`config.mk`:
```
export PLATFORM = ihp-sg13g2
export DESIGN_NAME = adex_neuron_array
export DESIGN_NICKNAME = d
export VERILOG_FILES = /design/src/rtl/adex_pkg.sv /design/src/rtl/adex_exp_lut.sv /design/src/rtl/adex_neuron_array.sv
export SDC_FILE = /design/constraint.sdc
export NUM_CORES = 1
export LEC_CHECK = 0
export BUFFER_PORTS_ARGS = -buffer_cell sg13g2_buf_2
export CORE_UTILIZATION = 40
export DETAILED_ROUTE_END_ITERATION = 10
export GPL_TIMING_DRIVEN = 0
export SLEW_MARGIN = 10
export SYNTH_ARGS = -nofsm -noshare
export SYNTH_HDL_FRONTEND = slang
export SYNTH_SLANG_ARGS = --single-unit
```
`constraint.sdc`:
```
create_clock -name clk -period 3 [get_ports clk]
set_input_delay 0 -clock clk [delete_from_list [all_inputs] [get_ports clk]]
set_output_delay 0 -clock clk [all_outputs]
set_load 0.05 [all_outputs]
```
`src/rtl/adex_pkg.sv`:
```
// adex_pkg: shared constants, exp() table and FSM encoding for the
// AdEx neuron array. Adaptation is enabled by defining ADEX_ADAPT_EN.
package adex_pkg;

  localparam int V_REST     = 0;
  localparam int V_RESET    = 0;
  localparam int V_PEAK     = 1000;
  localparam int V_EXP_MIN  = 512;
  localparam int IDX_SHIFT  = 6;
  localparam int TAU_SHIFT  = 3;
  localparam int TAUW_SHIFT = 4;
  localparam int B          = 64;

  // Quantised exp() kick, one entry per 64 mV-units above V_EXP_MIN.
  localparam int EXP_LUT_N = 16;
  localparam int EXP_LUT [EXP_LUT_N] = '{
    4,   6,   9,   13,  19,  28,  41,  60,
    88,  128, 188, 275, 402, 589, 862, 1263
  };

  typedef enum logic [2:0] {
    S_IDLE,
    S_LOAD,
    S_EXP,
    S_UPDATE,
    S_WRITE
  } adex_state_e;

  // Deeper LUT configurations reuse the last table entry.
  function automatic int exp_lut_val(input int idx);
    if (idx < 0) return 0;
    if (idx >= EXP_LUT_N) return EXP_LUT[EXP_LUT_N-1];
    return EXP_LUT[idx[3:0]];
  endfunction

endpackage

```
`src/rtl/adex_exp_lut.sv`:
```
// adex_exp_lut: combinational exp() term for one membrane value.
// Ports: v_i (signed vmem), exp_o (signed exp kick, 0 below V_EXP_MIN).
module adex_exp_lut
  import adex_pkg::*;
#(
  parameter int DW        = 16,
  parameter int LUT_DEPTH = 16
) (
  input  logic signed [DW-1:0] v_i,
  output logic signed [DW-1:0] exp_o
);

  localparam int XW = DW + 1;

  logic signed [XW-1:0] off;
  logic        [XW-1:0] idx;

  always_comb begin
    off   = XW'(v_i) - XW'(V_EXP_MIN);
    idx   = off >>> IDX_SHIFT;
    exp_o = '0;
    if (!off[XW-1]) begin
      if (idx > XW'(LUT_DEPTH - 1)) begin
        exp_o = DW'(exp_lut_val(LUT_DEPTH - 1));
      end else begin
        exp_o = DW'(exp_lut_val(int'(idx)));
      end
    end
  end

endmodule

```
`src/rtl/adex_neuron_array.sv`:
```
// adex_neuron_array: NUM_CH time-multiplexed AdEx neurons, one update per
// 5-cycle IDLE/LOAD/EXP/UPDATE/WRITE pass. Define ADEX_ADAPT_EN to enable
// the adaptation current w.
// Ports: clk, rst (sync, active-high); in_valid/in_ready/in_ch/in_cur
// request; spike_valid/spike_ch pulse; out_vmem/out_w last written state.
module adex_neuron_array
  import adex_pkg::*;
#(
  parameter int NUM_CH    = 4,
  parameter int DW        = 16,
  parameter int LUT_DEPTH = 16,
  parameter int REFRAC    = 2,
  localparam int CW       = $clog2(NUM_CH)
) (
  input  logic                 clk,
  input  logic                 rst,
  input  logic                 in_valid,
  output logic                 in_ready,
  input  logic [CW-1:0]        in_ch,
  input  logic signed [DW-1:0] in_cur,
  output logic                 spike_valid,
  output logic [CW-1:0]        spike_ch,
  output logic signed [DW-1:0] out_vmem,
  output logic signed [DW-1:0] out_w
);

  localparam int XW = DW + 3;
  localparam int RW = (REFRAC > 0) ? $clog2(REFRAC + 1) : 1;

  localparam logic signed [XW-1:0] SMAX =
    {4'b0000, {(DW-1){1'b1}}};
  localparam logic signed [XW-1:0] SMIN =
    {4'b1111, {(DW-1){1'b0}}};

  function automatic logic signed [DW-1:0] sat(
    input logic signed [XW-1:0] x
  );
    if (x > SMAX) return SMAX[DW-1:0];
    if (x < SMIN) return SMIN[DW-1:0];
    return x[DW-1:0];
  endfunction

  logic signed [DW-1:0] vmem_q [NUM_CH];
  logic        [RW-1:0] refr_q [NUM_CH];

  adex_state_e          state_q;
  logic [CW-1:0]        ch_q;
  logic                 disc_q;
  logic signed [DW-1:0] cur_q;
  logic signed [DW-1:0] v_q;
  logic signed [DW-1:0] exp_q;
  logic        [RW-1:0] rl_q;
  logic        [RW-1:0] nr_q;
  logic                 spk_q;
  logic [CW-1:0]        sch_q;
  logic signed [DW-1:0] ov_q;

  logic signed [DW-1:0] lut_o;

  logic signed [XW-1:0] v_x;
  logic signed [XW-1:0] leak;
  logic signed [XW-1:0] sum;
  logic signed [DW-1:0] vn;
  logic                 fire;
  logic signed [DW-1:0] nv_d;
  logic        [RW-1:0] nr_d;
  logic                 spk_d;

`ifdef ADEX_ADAPT_EN
  logic signed [DW-1:0] w_q [NUM_CH];
  logic signed [DW-1:0] wl_q;
  logic signed [DW-1:0] ow_q;
  logic signed [XW-1:0] w_x;
  logic signed [DW-1:0] wd;
  logic signed [DW-1:0] wb;
  logic signed [DW-1:0] nw_d;

  assign w_x = XW'(wl_q);
  assign wd  = sat(w_x - (w_x >>> TAUW_SHIFT));
  assign wb  = sat(XW'(wd) + XW'(B));
`else
  logic signed [XW-1:0] w_x;

  assign w_x = '0;
`endif

  adex_exp_lut #(
    .DW       (DW),
    .LUT_DEPTH(LUT_DEPTH)
  ) u_lut (
    .v_i  (v_q),
    .exp_o(lut_o)
  );

  // Refractory channels are pinned to V_RESET and ignore the input.
  always_comb begin
    v_x   = XW'(v_q);
    leak  = (XW'(V_REST) - v_x) >>> TAU_SHIFT;
    sum   = v_x + leak + XW'(exp_q) + XW'(cur_q) - w_x;
    vn    = sat(sum);
    fire  = (XW'(vn) >= XW'(V_PEAK));
    nv_d  = vn;
    nr_d  = '0;
    spk_d = 1'b0;
`ifdef ADEX_ADAPT_EN
    nw_d  = wd;
`endif
    if (rl_q != '0) begin
      nv_d = DW'(V_RESET);
      nr_d = rl_q - RW'(1);
    end else if (fire) begin
      nv_d  = DW'(V_RESET);
      nr_d  = RW'(REFRAC);
      spk_d = 1'b1;
`ifdef ADEX_ADAPT_EN
      nw_d  = wb;
`endif
    end
  end

  always_ff @(posedge clk) begin
    if (rst) begin
      state_q <= S_IDLE;
      ch_q    <= '0;
      disc_q  <= 1'b0;
      cur_q   <= '0;
      v_q     <= '0;
      exp_q   <= '0;
      rl_q    <= '0;
      nr_q    <= '0;
      spk_q   <= 1'b0;
      sch_q   <= '0;
      ov_q    <= DW'(V_RESET);
      for (int i = 0; i < NUM_CH; i++) begin
        vmem_q[i] <= DW'(V_RESET);
        refr_q[i] <= '0;
      end
`ifdef ADEX_ADAPT_EN
      wl_q <= '0;
      ow_q <= '0;
      for (int i = 0; i < NUM_CH; i++) begin
        w_q[i] <= '0;
      end
`endif
    end else begin
      unique case (state_q)
        S_IDLE: begin
          if (in_valid) begin
            ch_q    <= in_ch;
            cur_q   <= in_cur;
            // Out-of-range channels still take a full pass but
            // never touch storage or outputs.
            disc_q  <= (int'(in_ch) >= NUM_CH);
            state_q <= S_LOAD;
          end
        end
        S_LOAD: begin
          if (!disc_q) begin
            v_q  <= vmem_q[ch_q];
            rl_q <= refr_q[ch_q];
`ifdef ADEX_ADAPT_EN
            wl_q <= w_q[ch_q];
`endif
          end
          state_q <= S_EXP;
        end
        S_EXP: begin
          exp_q   <= lut_o;
          state_q <= S_UPDATE;
        end
        S_UPDATE: begin
          if (!disc_q) begin
            spk_q <= spk_d;
            ov_q  <= nv_d;
            nr_q  <= nr_d;
            if (spk_d) sch_q <= ch_q;
`ifdef ADEX_ADAPT_EN
            ow_q  <= nw_d;
`endif
          end
          state_q <= S_WRITE;
        end
        S_WRITE: begin
          spk_q <= 1'b0;
          if (!disc_q) begin
            vmem_q[ch_q] <= ov_q;
            refr_q[ch_q] <= nr_q;
`ifdef ADEX_ADAPT_EN
            w_q[ch_q]    <= ow_q;
`endif
          end
          state_q <= S_IDLE;
        end
        default: state_q <= S_IDLE;
      endcase
    end
  end

  assign in_ready    = (state_q == S_IDLE) && !rst;
  assign spike_valid = spk_q;
  assign spike_ch    = sch_q;
  assign out_vmem    = ov_q;
`ifdef ADEX_ADAPT_EN
  assign out_w       = ow_q;
`else
  assign out_w       = '0;
`endif

endmodule

```
======== After elaboration in Yosys (flattened, before gate mapping) ========
Memories as Yosys holds them, arrays and structs flattened. A register that Yosys moved wholly into a read port is not among the register bits.
Index checks and enable logic that the tools add are counted.
storage, ports and cells
  RAM bits ................................ 72
  memory bits (read-only) ................. 512
  flip-flop bits (word level) ............. 58
  word-level logic and storage cells ...... 74
  memories ................................ 3
  bits of input ports ..................... 21
cells by class
  $lt $le $gt $ge ......................... 6
  equal/unequal tests ..................... 5
  bitwise gates (word level) .............. 1
  reduce and logical (&&, ||, !) cells .... 9
  multiplexer cells ....................... 36
  add/subtract/negate cells ............... 6
memory list
  memory           words  bits a word  rd ports  clocked after memory_dff  wr ports  line                     RTL
  (no name shown)  16     32           1         0                         0         adex_pkg.sv:33           return EXP_LUT[idx[3:0]];
  vmem_q           4      16           1         1                         4         adex_neuron_array.sv:43  logic signed [DW-1:0] vmem_q [NUM_CH];
  refr_q           4      2            1         1                         4         adex_neuron_array.sv:44  logic [RW-1:0] refr_q [NUM_CH];
operator list
  kind                                                                                    number
  16-bit two-way mux                                                                      12
  18-bit by 16-bit adder with 19-bit output                                               1
  19-bit by 16-bit > comparator with 1-bit output (second input constant)                 1
  19-bit by 16-bit < comparator with 1-bit output (second input constant)                 1
  17-bit by 16-bit adder with 18-bit output                                               1
  16-bit by 14-bit adder with 17-bit output                                               1
  17-bit by 5-bit greater-or-equal comparator with 1-bit output (second input constant)   1
  17-bit by 4-bit > comparator with 1-bit output (second input constant)                  1
  1-bit by 16-bit subtractor with 17-bit output (first input constant)                    1
  16-bit by 11-bit subtractor with 17-bit output (second input constant)                  1
  16-bit by 11-bit greater-or-equal comparator with 1-bit output (second input constant)  1
  16-bit OR reduction                                                                     1
  1-bit two-way mux                                                                       15
  3-bit case mux with 4 select lines                                                      1
  11-bit two-way mux                                                                      1
  2-bit two-way mux                                                                       5
  3-bit by 2-bit == test with 1-bit output (second input constant)                        2
  5-bit greater-or-equal comparator (second input constant)                               1
  4-bit NOT with 5-bit output                                                             1
  2-bit AND reduction                                                                     2
  2-bit nonzero test                                                                      2
  3-bit by 1-bit == test with 1-bit output (second input constant)                        1
  3-bit == test (second input constant)                                                   1
  3-bit zero test                                                                         1
  other kinds (7)                                                                         7

======== Longest topological paths before layout ========
Gate-level depths: netlist of the first run.
  depth in word-level cells ............... 13
  gate-level depth with buffers ........... 21

======== Cells and area by module ========
From an unflattened synthesis of the first run, not the netlist that was laid out.
unflattened totals
  cell total of the unflattened synthesis .. 1292
  area total of the unflattened synthesis .. 19013.8 um^2
modules (own cells, without submodules)
  module             instances  cells an instance  area an instance (um^2)
  adex_neuron_array  1          1228               18302.6
  adex_exp_lut       1          64                 711.2

======== Least setup slack after synthesis of the first run ========
No wires, ideal clock.
  path type ............................... flip-flop to flip-flop
  start point ............................. register v_q[1], read port of vmem_q
  end point ............................... register ov_q[5] (netlist: out_vmem[5])
  stages on the path, launching flop included .. 22
  path buffers ............................ 6
  arrival time ............................ 2599 ps
  slack ................................... 273 ps
  library setup time ...................... 128 ps
  clock period less this slack ............ 2727 ps
  cells stage by stage .................... dfrbpq_1 -> buf_8 -> nor4_2 -> and4_1 -> buf_2 -> xnor2_1 -> a221oi_1 -> buf_1 -> nor2_1 -> nor4_2 -> nor4_2 -> a221oi_1 -> o21ai_1 -> and2_1 -> a21o_2 -> buf_8 -> nand2b_2 -> nor4_2 -> o21ai_1 -> buf_4 -> buf_16 -> o21ai_1
between the ends
  cells in the longest elaborated chain, start to end .. 12
  elaborated cells between the ends (all ways) .. 15
  those cells by class .................... add/sub (4); order compare (3); mux (8)
RTL lines
  item                                                            line                      RTL
  start, declared                                                 adex_neuron_array.sv:50   logic signed [DW-1:0] v_q;
  1-bit by 16-bit subtractor with 17-bit output                   adex_neuron_array.sv:98   leak = (XW'(V_REST) - v_x) >>> TAU_SHIFT;
  16-bit by 14-bit adder with 17-bit output (*)                   adex_neuron_array.sv:99   sum = v_x + leak + XW'(exp_q) + XW'(cur_q) - w_x;
  17-bit by 16-bit adder with 18-bit output (*)                   adex_neuron_array.sv:99
  18-bit by 16-bit adder with 19-bit output (*)                   adex_neuron_array.sv:99
  19-bit by 16-bit < comparator with 1-bit output                 adex_neuron_array.sv:39   if (x < SMIN) return SMIN[DW-1:0];
  1-bit two-way mux (2 in series)                                 adex_neuron_array.sv:39
  16-bit two-way mux                                              adex_neuron_array.sv:40   return x[DW-1:0];
  16-bit two-way mux (*)                                          adex_neuron_array.sv:39
  16-bit by 11-bit greater-or-equal comparator with 1-bit output  adex_neuron_array.sv:101  fire = (XW'(vn) >= XW'(V_PEAK));
  16-bit two-way mux (*)                                          adex_neuron_array.sv:111  end else if (fire) begin
  16-bit two-way mux (*)                                          adex_neuron_array.sv:108  if (rl_q != '0) begin
  end signal, assigned                                            adex_neuron_array.sv:133  ov_q <= DW'(V_RESET);
  end signal, assigned                                            adex_neuron_array.sv:174  ov_q <= nv_d;
  end, declared                                                   adex_neuron_array.sv:56   logic signed [DW-1:0] ov_q;
Mark *: on every way between the ends. The rest lies on a longest branch, timed or not. The select of a mux whose other input is x is not followed.
A chain may end at the register's enable or synchronous reset.

======== Worst setup path in the final report of the first run ========
  start point ............................. register v_q[6], read port of vmem_q
  end point ............................... register ov_q[9] (netlist: out_vmem[9])
The elaborated chain is that of the path after synthesis.

==> results of run 1 <==
-- layout by cell type, fill, tap and decap left out, types with 22 or more instances in the layout --
cell type,netlist,layout
a21oi_1,85,80
xnor2_1,69,69
dfrbpq_1,143,140
inv_1,42,56
tiehi,1,143
buf_1,84,189
and2_1,22,22
o21ai_1,55,55
nand2_1,142,141
mux2_1,59,59
buf_8,6,38
nor2b_1,69,68
buf_2,7,64
a22oi_1,35,35
nor2_1,61,57
-- critical path: stages, from the launching register on --
cell	delay, ps
dfrbpq_1	200
buf_8	100
nor4_2	200
and4_1	220
buf_8	90
nand2_2	70
a22oi_1	110
buf_2	130
buf_1	110
nor4_2	50
o21ai_1	120
nand3b_1	170
a221oi_1	180
o21ai_1	110
buf_1	80
and2_1	70
a21o_2	140
nand2b_2	120
nor4_2	200
o21ai_1	130
buf_4	110
buf_16	70
buf_16	70
o21ai_1	90
-- cells by family (layout without fill, tap and decap cells) --
group,count (synthesis),after routing,synth area share
simple gates,411,411,0.210
compound gates,214,214,0.129
flops,143,143,0.414
buf+inv,141,389,0.0652
xor+xnor,89,89,0.0764
mux,77,77,0.104
other cells,2,159,0.000858
-- sequential cells by signal (all words and copies together), names as in the netlist, 3 cells and up --
signal,cells
vmem_q,64
cur_q,16
out_vmem,16
v_q,16
exp_q,11
refr_q,8
state_q,3
-- final cells by class --
class / count / share of cell area
Inverter: 42 / 0.0107
Clock inverter: 15 / 0.00380
Sequential cell: 143 / 0.327
Buffer: 92 / 0.0362
Tie cell: 159 / 0.0537
Timing Repair Buffer: 191 / 0.0832
Multi-Input combinational cell: 791 / 0.416
Clock buffer: 49 / 0.0701
-- where the power goes --
part / internal, mW / switching, mW
Combinational: 0.160 / 0.241
Clock: 1.59 / 0.722
Sequential: 2.61 / 0.0136
-- repair_timing --
action | in CTS | in global routing
endpoints found under the setup margin | 20 | 19
pin swaps | 42 | 48
hold buffers | 20 | 0
endpoints found under the hold margin | 24 | 0
setup buffers | 37 | 38
gates resized for setup | 24 | 26
cloned | 0 | 0
-- final timing paths --
path | from | depth (start not counted) | to
setup reg to reg | v_q[6]$_SDFFE_PP0P_ | 23 | out_vmem[9]$_SDFFE_PP0P_
setup / recovery | v_q[6]$_SDFFE_PP0P_ | 23 | out_vmem[9]$_SDFFE_PP0P_
hold / removal | in_cur[1] | 4 | cur_q[1]$_SDFFE_PP0P_
hold reg to reg | vmem_q[3][12]$_DFFE_PP_ | 2 | vmem_q[3][12]$_DFFE_PP_
-- metrics by stage --
stage | std cells | setup TNS [ps] | utilization
after floorplan | 1234 | 0 | -
after global routing | 1482 | -4560 | 0.513
after detailed placement | 1330 | -12230 | 0.450
final | 1482 | -678 | 0.513
after global placement | 1273 | -6000 | 0.440
after CTS | 1449 | -126 | 0.505
-- layer usage --
layer | up-vias | wire length (um) | track usage
Metal5 | - | 42 | 0
Metal4 | 10 | 1830 | 0.00468
Metal3 | 249 | 16400 | 0.139
Metal2 | 4034 | 21100 | 0.227
Metal1 | 4442 | - | -
==> impl_metrics.csv, run 1 <==
group,metric,value,unit
timing,setup_viol,15,
status,status,"finished with violations",
setup_path,cp_data_required_time,3230,ps
cts,cts_tree,"built",
routing,antenna_left,0,
timing,slew_headroom,0.754,
cts,clk_latency,370,ps
setup_path,crit_arrival,3300,ps
global_routing,grt_max_degree,17,
layout,area.growth.synth_to_final,27.0,%
global_routing,grt_use_total,0.0901,
global_routing,grt_pass1_vias,8777,
routing,num_vias,8735,
floorplan,die_x,241,um
layout,final_area,0.0215,sq mm
layout,register_area,0.00701,sq mm
timing,slew_viol_final,0,
timing,fmax,0.326,GHz
layout,fillCellCount,2419,
placement,placed_cell_area,0.0188,sq mm
timing,worst_slew_pin_slew,618,ps
floorplan,io_pins,57,
cts,cts.htree.levels,5,
synthesis,synth.distinct_cells,40,
synthesis,seq_area_frac_synth,0.414,
routing,drt_iter0_drc,472,
setup_path,end_kind,"register",
cts,cts_buffers,49,
status,failed_checks,"max-fanout violations, negative setup slack",
hold_path,min_path_type,"in2reg",
timing,rsz0062_at_grt,"true",
placement,globalplace.congestion,0.475,
pwr,total_power,5.35,mW
global_routing,antenna_found_initial,0,
floorplan,core.rowCount,54,
cts,cts.sinks,143,
cts,cts_buffer_depth,3,
timing,hold_ws,184,ps
floorplan,dieArea,0.0579,sq mm
global_routing,grt_first_pass_wirelength,60.2,mm
timing,setup_ws,-71.0,ps
synthesis,synthFlopType,"dfrbpq_1",
routing,drt_pass1_iterations,5,
synthesis,yosysMostFrequentCell,"dfrbpq_1",
timing,finClkSkew,5.68,ps
synthesis,synthTopCellsByArea,"dfrbpq_1, mux2_1, nand2_1",
synthesis,synth_common_cells,"dfrbpq_1, nand2_1, a21oi_1",
setup_path,crit_type,"reg2reg",
floorplan,start_util,0.404,
floorplan,taps,0,
routing,route.detailed.drc,0,
floorplan,core_area,0.0418,sq mm
synthesis,synth-seq-cells,143,
routing,wirelength,39.4,mm
synthesis,synth_top_area_cell,"dfrbpq_1",
timing,min_period_over_period,1.02,
timing,fin_crit,3070,ps
routing,wire_per_inst,26.6,um
cts,clk_pin_slew_worst_paths,30,ps
setup_path,ff2ff_setup_slack,-70,ps
placement,dp_slack,-825,ps
routing,viasPerCell,5.89,
pwr,power_density,249,mW/mm^2
layout,nNetsFinal,1490,
timing,drv_fanout,1,
setup_path,start_kind,"register",
layout,drive_gt1_frac,0.110,
synthesis,syn-mean-instance-area,15.7,sq um
layout,num_antenna_cells,0,
placement,post-dp-hpwl,29.7,mm
synthesis,syn-cell-area,0.0169,sq mm
synthesis,synth_top_cell_area_share,0.414,
pwr,peakVddDrop,5.46,mV
floorplan,fp.dieH,241,um
synthesis,synthCells,1077,
layout,multi_input_area,0.00893,sq mm
pwr,p_leak,1390,nW
global_routing,grt_overflow,0,
setup_path,cp_max_fo,8,
synthesis,yosys_warnings,1,
cts,cts_root_buf,"buf_8",
flow_run,cap_violations,0,
timing,hold_viol,0,
placement,portBuffers,39,
No activity file was read; power rests on OpenSTA's default activity.
==> inputs of run 2 (changes only) <==
==> constraint.sdc (replaced) <==
create_clock -name clk -period 4 [get_ports clk]
set_input_delay 0 -clock clk [delete_from_list [all_inputs] [get_ports clk]]
set_output_delay 0 -clock clk [all_outputs]
set_load 0.05 [all_outputs]
==> impl_metrics.csv, run 2 (synthesis results as in run 1) <==
group,metric,value,unit
setup_path,cp_common_cell,"o21ai_1",
placement,post-dp-hpwl,29.7,mm
timing,slew_headroom,0.752,
timing,hold_ws,172,ps
routing,viasPerCell,5.94,
cts,cts_buffers,49,
routing,drt_iter0_drc,444,
routing,wl_metal3,16.2,mm
routing,drt-metal2-wl,20.5,mm
layout,drive_gt1_frac,0.0839,
layout,final_cells,1419,
cts,cts_tree,"built",
routing,wl_metal4,1.47,mm
timing,fmax,0.274,GHz
flow_run,cap_violations,0,
setup_path,cp_slowest_stage_delay,220,ps
layout,multi_input_area,0.00879,sq mm
cts,cts.htree.levels,5,
global_routing,grt_use_total,0.0890,
cts,cts-resized-gates,0,
floorplan,core_area,0.0418,sq mm
placement,portBuffers,39,
setup_path,slowest_stage,"nor4_2",
floorplan,die_x,241,um
cts,cts_buffer_depth,3,
layout,final_common_cell,"buf_1",
floorplan,start_util,0.404,
setup_path,cp_data_required_time,4230,ps
routing,route.detailed.drc,0,
global_routing,antenna_found_initial,0,
timing,drv_fanout,1,
global_routing,grt_max_degree,17,
global_routing,grt_first_pass_wirelength,59.2,mm
pwr,power_density,192,mW/mm^2
setup_path,start_kind,"register",
timing,finClkSkew,20.3,ps
layout,final_util,0.496,
status,status,"finished with violations",
layout,num_antenna_cells,0,
layout,largest_register,"vmem_q",
timing,min_period_over_period,0.914,
floorplan,taps,0,
layout,largest_register_ffs,64,
timing,worst_slew_pin_slew,623,ps
setup_path,end_kind,"register",
placement,globalplace.congestion,0.475,
timing,finalSetupTns,0,ps
hold_path,min_path_type,"in2reg",
routing,drt_pass1_iterations,5,
floorplan,core.rowCount,54,
setup_path,cp_max_fo,8,
cts,clk_latency,380,ps
setup_path,crit_chain,"buf_2, nor4_2, buf_8, buf_1, nand4_1, xor2_1, a221oi_1, buf_1, nor2b_1, o21ai_1, a221oi_1, buf_2, a221oi_1, o21ai_1, and2_1, a21o_2, buf_8, nand2b_2, nor4_2, o21ai_1, buf_4, buf_16, buf_1, o21ai_1",
routing,num_vias,8427,
pwr,p_leak,1420,nW
cts,cts.sinks,143,
timing,hold_viol,0,
floorplan,fp.dieH,241,um
routing,wirelength,38.1,mm
layout,register_area,0.00701,sq mm
layout,nNetsFinal,1427,
placement,place_inst,1330,
setup_path,crit_type,"reg2reg",
floorplan,io_pins,57,
global_routing,grt_overflow,0,
timing,slew_viol_final,0,
layout,fillCellCount,2454,
timing,fin_crit,3660,ps
setup_path,crit_arrival,3880,ps
timing,setup_viol,0,
routing,wire_per_inst,26.9,um
routing,antenna_left,0,
pwr,peakVddDrop,4.09,mV
global_routing,grt_pass1_vias,8639,
status,failed_checks,"max-fanout violations",
cts,clk_pin_slew_worst_paths,30,ps
cts,cts_root_buf,"buf_8",
floorplan,dieArea,0.0579,sq mm
timing,rsz0062_at_grt,"false",
layout,layout_common_cells,"buf_1, dfrbpq_1, tiehi",
layout,area.growth.synth_to_final,22.8,%
==> run 2: cell types whose count changed in the layout (fill, tap and decap cells not counted), moves of 2 or more <==
| cell | previous run | this run |
|---|---|---|
| buf_2 | 64 | 48 |
| buf_16 | 19 | 17 |
| dfrbpq_1 | 140 | 143 |
| nor3_2 | 5 | 1 |
| a21oi_1 | 80 | 85 |
| nor2_1 | 57 | 61 |
| nor4_2 | 11 | 6 |
| nor4_1 | 10 | 15 |
| nor2_2 | 6 | 2 |
| buf_1 | 189 | 144 |
| a21oi_2 | 6 | 1 |
| dfrbpq_2 | 3 | 0 |
| nor3_1 | 15 | 19 |
==> run 2: cell type report <==
type | instances | area share
tie cells | 159 | 0.0556
repair buffers | 121 | 0.0546
clock inverters | 15 | 0.00393
multi-input cells | 791 | 0.423
clock buffers | 49 | 0.0724
flip-flops and latches | 143 | 0.337
inverters | 42 | 0.0110
plain buffers | 99 | 0.0421
==> run 2: power breakdown <==
group | switching (mW) | internal, mW
sequential | 0.0102 | 1.96
clock | 0.540 | 1.20
combinational | 0.174 | 0.111
total | 0.724 | 3.27
==> run 2: layer usage <==
layer | vias to the layer above | share of wire | global-route usage
Metal2 | 3908 | 0.54 | 0.223
Metal1 | 4313 | - | -
Metal4 | 0 | 0.038 | 0.00363
Metal5 | - | 0 | 0
Metal3 | 206 | 0.42 | 0.138
==> run 2: worst max-delay path, delay by kind of cell (launching register included) <==
family	cells	cell delay, ps
AO/OA/AOI/OAI	8	1100
AND/OR/NAND/NOR	6	930
buffers and inverters	9	1160
XOR/XNOR	1	150
flip-flops	1	170
==> run 2: through the flow <==
stage	power [mW]	area (sq um)	setup WS [ps]
finish	3.99	20800	345
floorplan	2.18	18100	1270
detailed placement	2.25	18800	175
global route	4.11	20800	13.8
CTS	4.00	20700	128
global placement	2.24	18400	613
==> run 2: what timing repair did <==
action | CTS | global route
hold buffers | 20 | 0
endpoints found under the setup margin | 0 | 10
endpoints found under the hold margin | 24 | 0
setup buffers | 0 | 5
==> run 2: final timing paths <==
kind                            from                         to  slack [ps]  cells past startpoint
min reg2reg  vmem_q[3][12]$_DFFE_PP_    vmem_q[3][12]$_DFFE_PP_         320                      2
min                        in_cur[1]      cur_q[1]$_SDFFE_PP0P_         170                      4
max              v_q[0]$_SDFFE_PP0P_  out_vmem[13]$_SDFFE_PP0P_         340                     24
max reg2reg      v_q[0]$_SDFFE_PP0P_  out_vmem[13]$_SDFFE_PP0P_         340                     24
==> inputs of run 3 (changes only) <==
--- a/config.mk
+++ b/config.mk
@@ -6,7 +6,7 @@
 export NUM_CORES = 1
 export LEC_CHECK = 0
 export BUFFER_PORTS_ARGS = -buffer_cell sg13g2_buf_2
-export CORE_UTILIZATION = 40
+export CORE_UTILIZATION = 25
 export DETAILED_ROUTE_END_ITERATION = 10
 export GPL_TIMING_DRIVEN = 0
 export SLEW_MARGIN = 10
==> impl_metrics.csv, run 3 (synthesis results as in run 1) <==
group,metric,value,unit
pwr,p_clk_frac,0.434,
floorplan,start_util,0.253,
timing,rsz0062_at_grt,"false",
setup_path,reg2reg_depth,24,
floorplan,core_area,0.0667,sq mm
timing,finalSetupTns,0,ps
timing,worst_slew_pin_slew,547,ps
global_routing,grt_pass1_vias,8589,
layout,fillCellCount,4420,
routing,drt_iter0_drc,447,
global_routing,top_usage_layer,"Metal2",
timing,setup_viol,0,
setup_path,cp_top_family,"buffers and inverters",
layout,largest_register,"vmem_q",
global_routing,grt_use_total,0.0596,
timing,slew_headroom,0.782,
routing,wirelength,39.1,mm
pwr,seq_power_share,0.494,
pwr,netSwitchingFraction,0.180,
global_routing,use_metal4,0.00369,
placement,globalplace.congestion,0.480,
global_routing,metal3_usage,0.0936,
layout,largest_register_ffs,64,
setup_path,crit_type,"reg2reg",
timing,fin_crit,3660,ps
floorplan,die_x,295,um
timing,finClkSkew,10.2,ps
setup_path,worstSetupEndpoint,"out_vmem[12]$_SDFFE_PP0P_",
global_routing,grt_first_pass_wirelength,59.7,mm
setup_path,cp_num_buf_inv,9,
pwr,power.net_switching,0.719,mW
timing,hold_viol,0,
pwr,total_power,3.99,mW
setup_path,worst_r2r_endpoint,"out_vmem[12]$_SDFFE_PP0P_",
cts,cts.sinks,143,
status,status,"finished with violations",
layout,register_area,0.00701,sq mm
setup_path,cp.depth,24,
setup_path,cp_slowest_stage_delay,260,ps
layout,nNetsFinal,1424,
global_routing,use_metal2,0.146,
setup_path,end_kind,"register",
setup_path,cp_max_fo,8,
routing,wire_per_inst,27.6,um
layout,layout_common_cells,"dfrbpq_1, tiehi, buf_1, nand2_1, a21oi_1",
cts,cts-resized-gates,0,
floorplan,taps,0,
cts,cts_tree,"built",
layout,num_antenna_cells,0,
setup_path,crit_arrival,3890,ps
pwr,peakVddDrop,14.1,mV
timing,min_period_over_period,0.914,
global_routing,antenna_found_initial,0,
pwr,p_leak,2980,nW
cts,cts_root_buf,"buf_8",
pwr,p_comb_frac,0.072,
floorplan,core.rowCount,68,
timing,slew_viol_final,0,
timing,drv_fanout,1,
floorplan,dieArea,0.0871,sq mm
timing,fmax,0.274,GHz
pwr,power_density,192,mW/mm^2
setup_path,cp_data_required_time,4230,ps
setup_path,slowest_stage,"nor4_2",
cts,cts_buffers,49,
timing,hold_ws,181,ps
routing,num_vias,8444,
placement,place_inst,1330,
setup_path,setup.worst_path.start,"v_q[0]$_SDFFE_PP0P_",
layout,area.growth.synth_to_final,22.7,%
cts,cts_buffer_depth,3,
layout,final_cells,1416,
floorplan,fp.dieH,295,um
layout,drive_gt1_frac,0.0833,
cts,cts.htree.levels,5,
setup_path,ff2ff_setup_slack,340,ps
placement,post-dp-hpwl,31.0,mm
setup_path,cp_common_cell,"o21ai_1",
status,failed_checks,"max-fanout violations",
placement,portBuffers,39,
cts,clk_latency,370,ps
layout,multi_input_area,0.00879,sq mm
flow_run,cap_violations,0,
pwr,p_int,3.27,mW
setup_path,crit_chain,"buf_2, nor4_2, buf_8, buf_1, nand4_1, xor2_1, a221oi_1, buf_1, nor2b_1, o21ai_1, a221oi_1, buf_2, a221oi_1, o21ai_1, and2_1, a21o_2, buf_8, nand2b_2, nor4_2, o21ai_1, buf_4, buf_16, buf_1, o21ai_1",
hold_path,min_path_type,"in2reg",
global_routing,grt_overflow,0,
global_routing,grt_max_degree,17,
setup_path,start_kind,"register",
setup_path,timing.rr.start,"v_q[0]$_SDFFE_PP0P_",
cts,clk_pin_slew_worst_paths,30,ps
routing,antenna_left,0,
routing,route.detailed.drc,0,
floorplan,io_pins,57,
routing,drt_pass1_iterations,5,
routing,viasPerCell,5.96,
run 3: changes by cell type in the layout (fill, tap and decap cells not counted):
cell	change
buf_1	-2
buf_2	-1
run 3: area by class of cell:
cell class              count  area share
flip-flops and latches    143       0.338
repair buffers            118      0.0535
inverters                  42      0.0110
clock buffers              49      0.0725
clock inverters            15     0.00394
plain buffers              99      0.0422
tie cells                 159      0.0556
multi-input cells         791       0.424
run 3: per-stage QoR:
stage	util	cell area, sq um	setup slack, ps
after floorplan	-	18100	1270
after global placement	0.276	18400	673
after detailed placement	0.282	18800	182
after CTS	0.311	20700	164
after global routing	0.311	20700	58.1
final	0.311	20700	344
run 3: worst min path at each step:
| stage | from | to | slack, ps | cells past startpoint |
|---|---|---|---|---|
| floorplan | in_ch[0] | ch_q[0]$_SDFFE_PP0P_ | 110 | 2 |
| global placement | in_cur[1] | cur_q[1]$_SDFFE_PP0P_ | 180 | 3 |
| CTS | in_cur[0] | cur_q[0]$_SDFFE_PP0P_ | 170 | 4 |
| finish | in_cur[0] | cur_q[0]$_SDFFE_PP0P_ | 180 | 4 |
| detailed placement | in_cur[10] | cur_q[10]$_SDFFE_PP0P_ | 180 | 3 |
| global route | in_cur[11] | cur_q[11]$_SDFFE_PP0P_ | 170 | 4 |
run 3: per-layer routing:
layer | wire, um | vias up | part of all wire
Metal1 | - | 4310 | -
Metal2 | 20500 | 3843 | 0.52
Metal3 | 16700 | 287 | 0.43
Metal4 | 1830 | 4 | 0.047
Metal5 | 36 | - | 0.00092
run 3: power groups by stage:
stage | Clock [mW] | Sequential (mW) | Combinational (mW)
after detailed placement | 0 | 1.99 | 0.270
after CTS | 1.74 | 1.97 | 0.284
final | 1.73 | 1.97 | 0.286
after global routing | 1.82 | 1.97 | 0.315
after floorplan | 0 | 1.98 | 0.192
after global placement | 0 | 1.99 | 0.251
run 3: timing repair:
item,4_1_cts,5_1_grt
hold endpoints to repair,24,0
hold buffers,20,0
setup buffers,0,2
endpoints found under the setup margin,0,8
run 3: worst reg2reg max path, delay by kind of cell (launching register included):
kind                      cells  stage delay (ps)
buffers and inverters         9             1120
xor gates and xnor gates      1              160
and+or+nand+nor               6              990
AOI/OAI and AO/OA             8             1070
DFF                           1              160
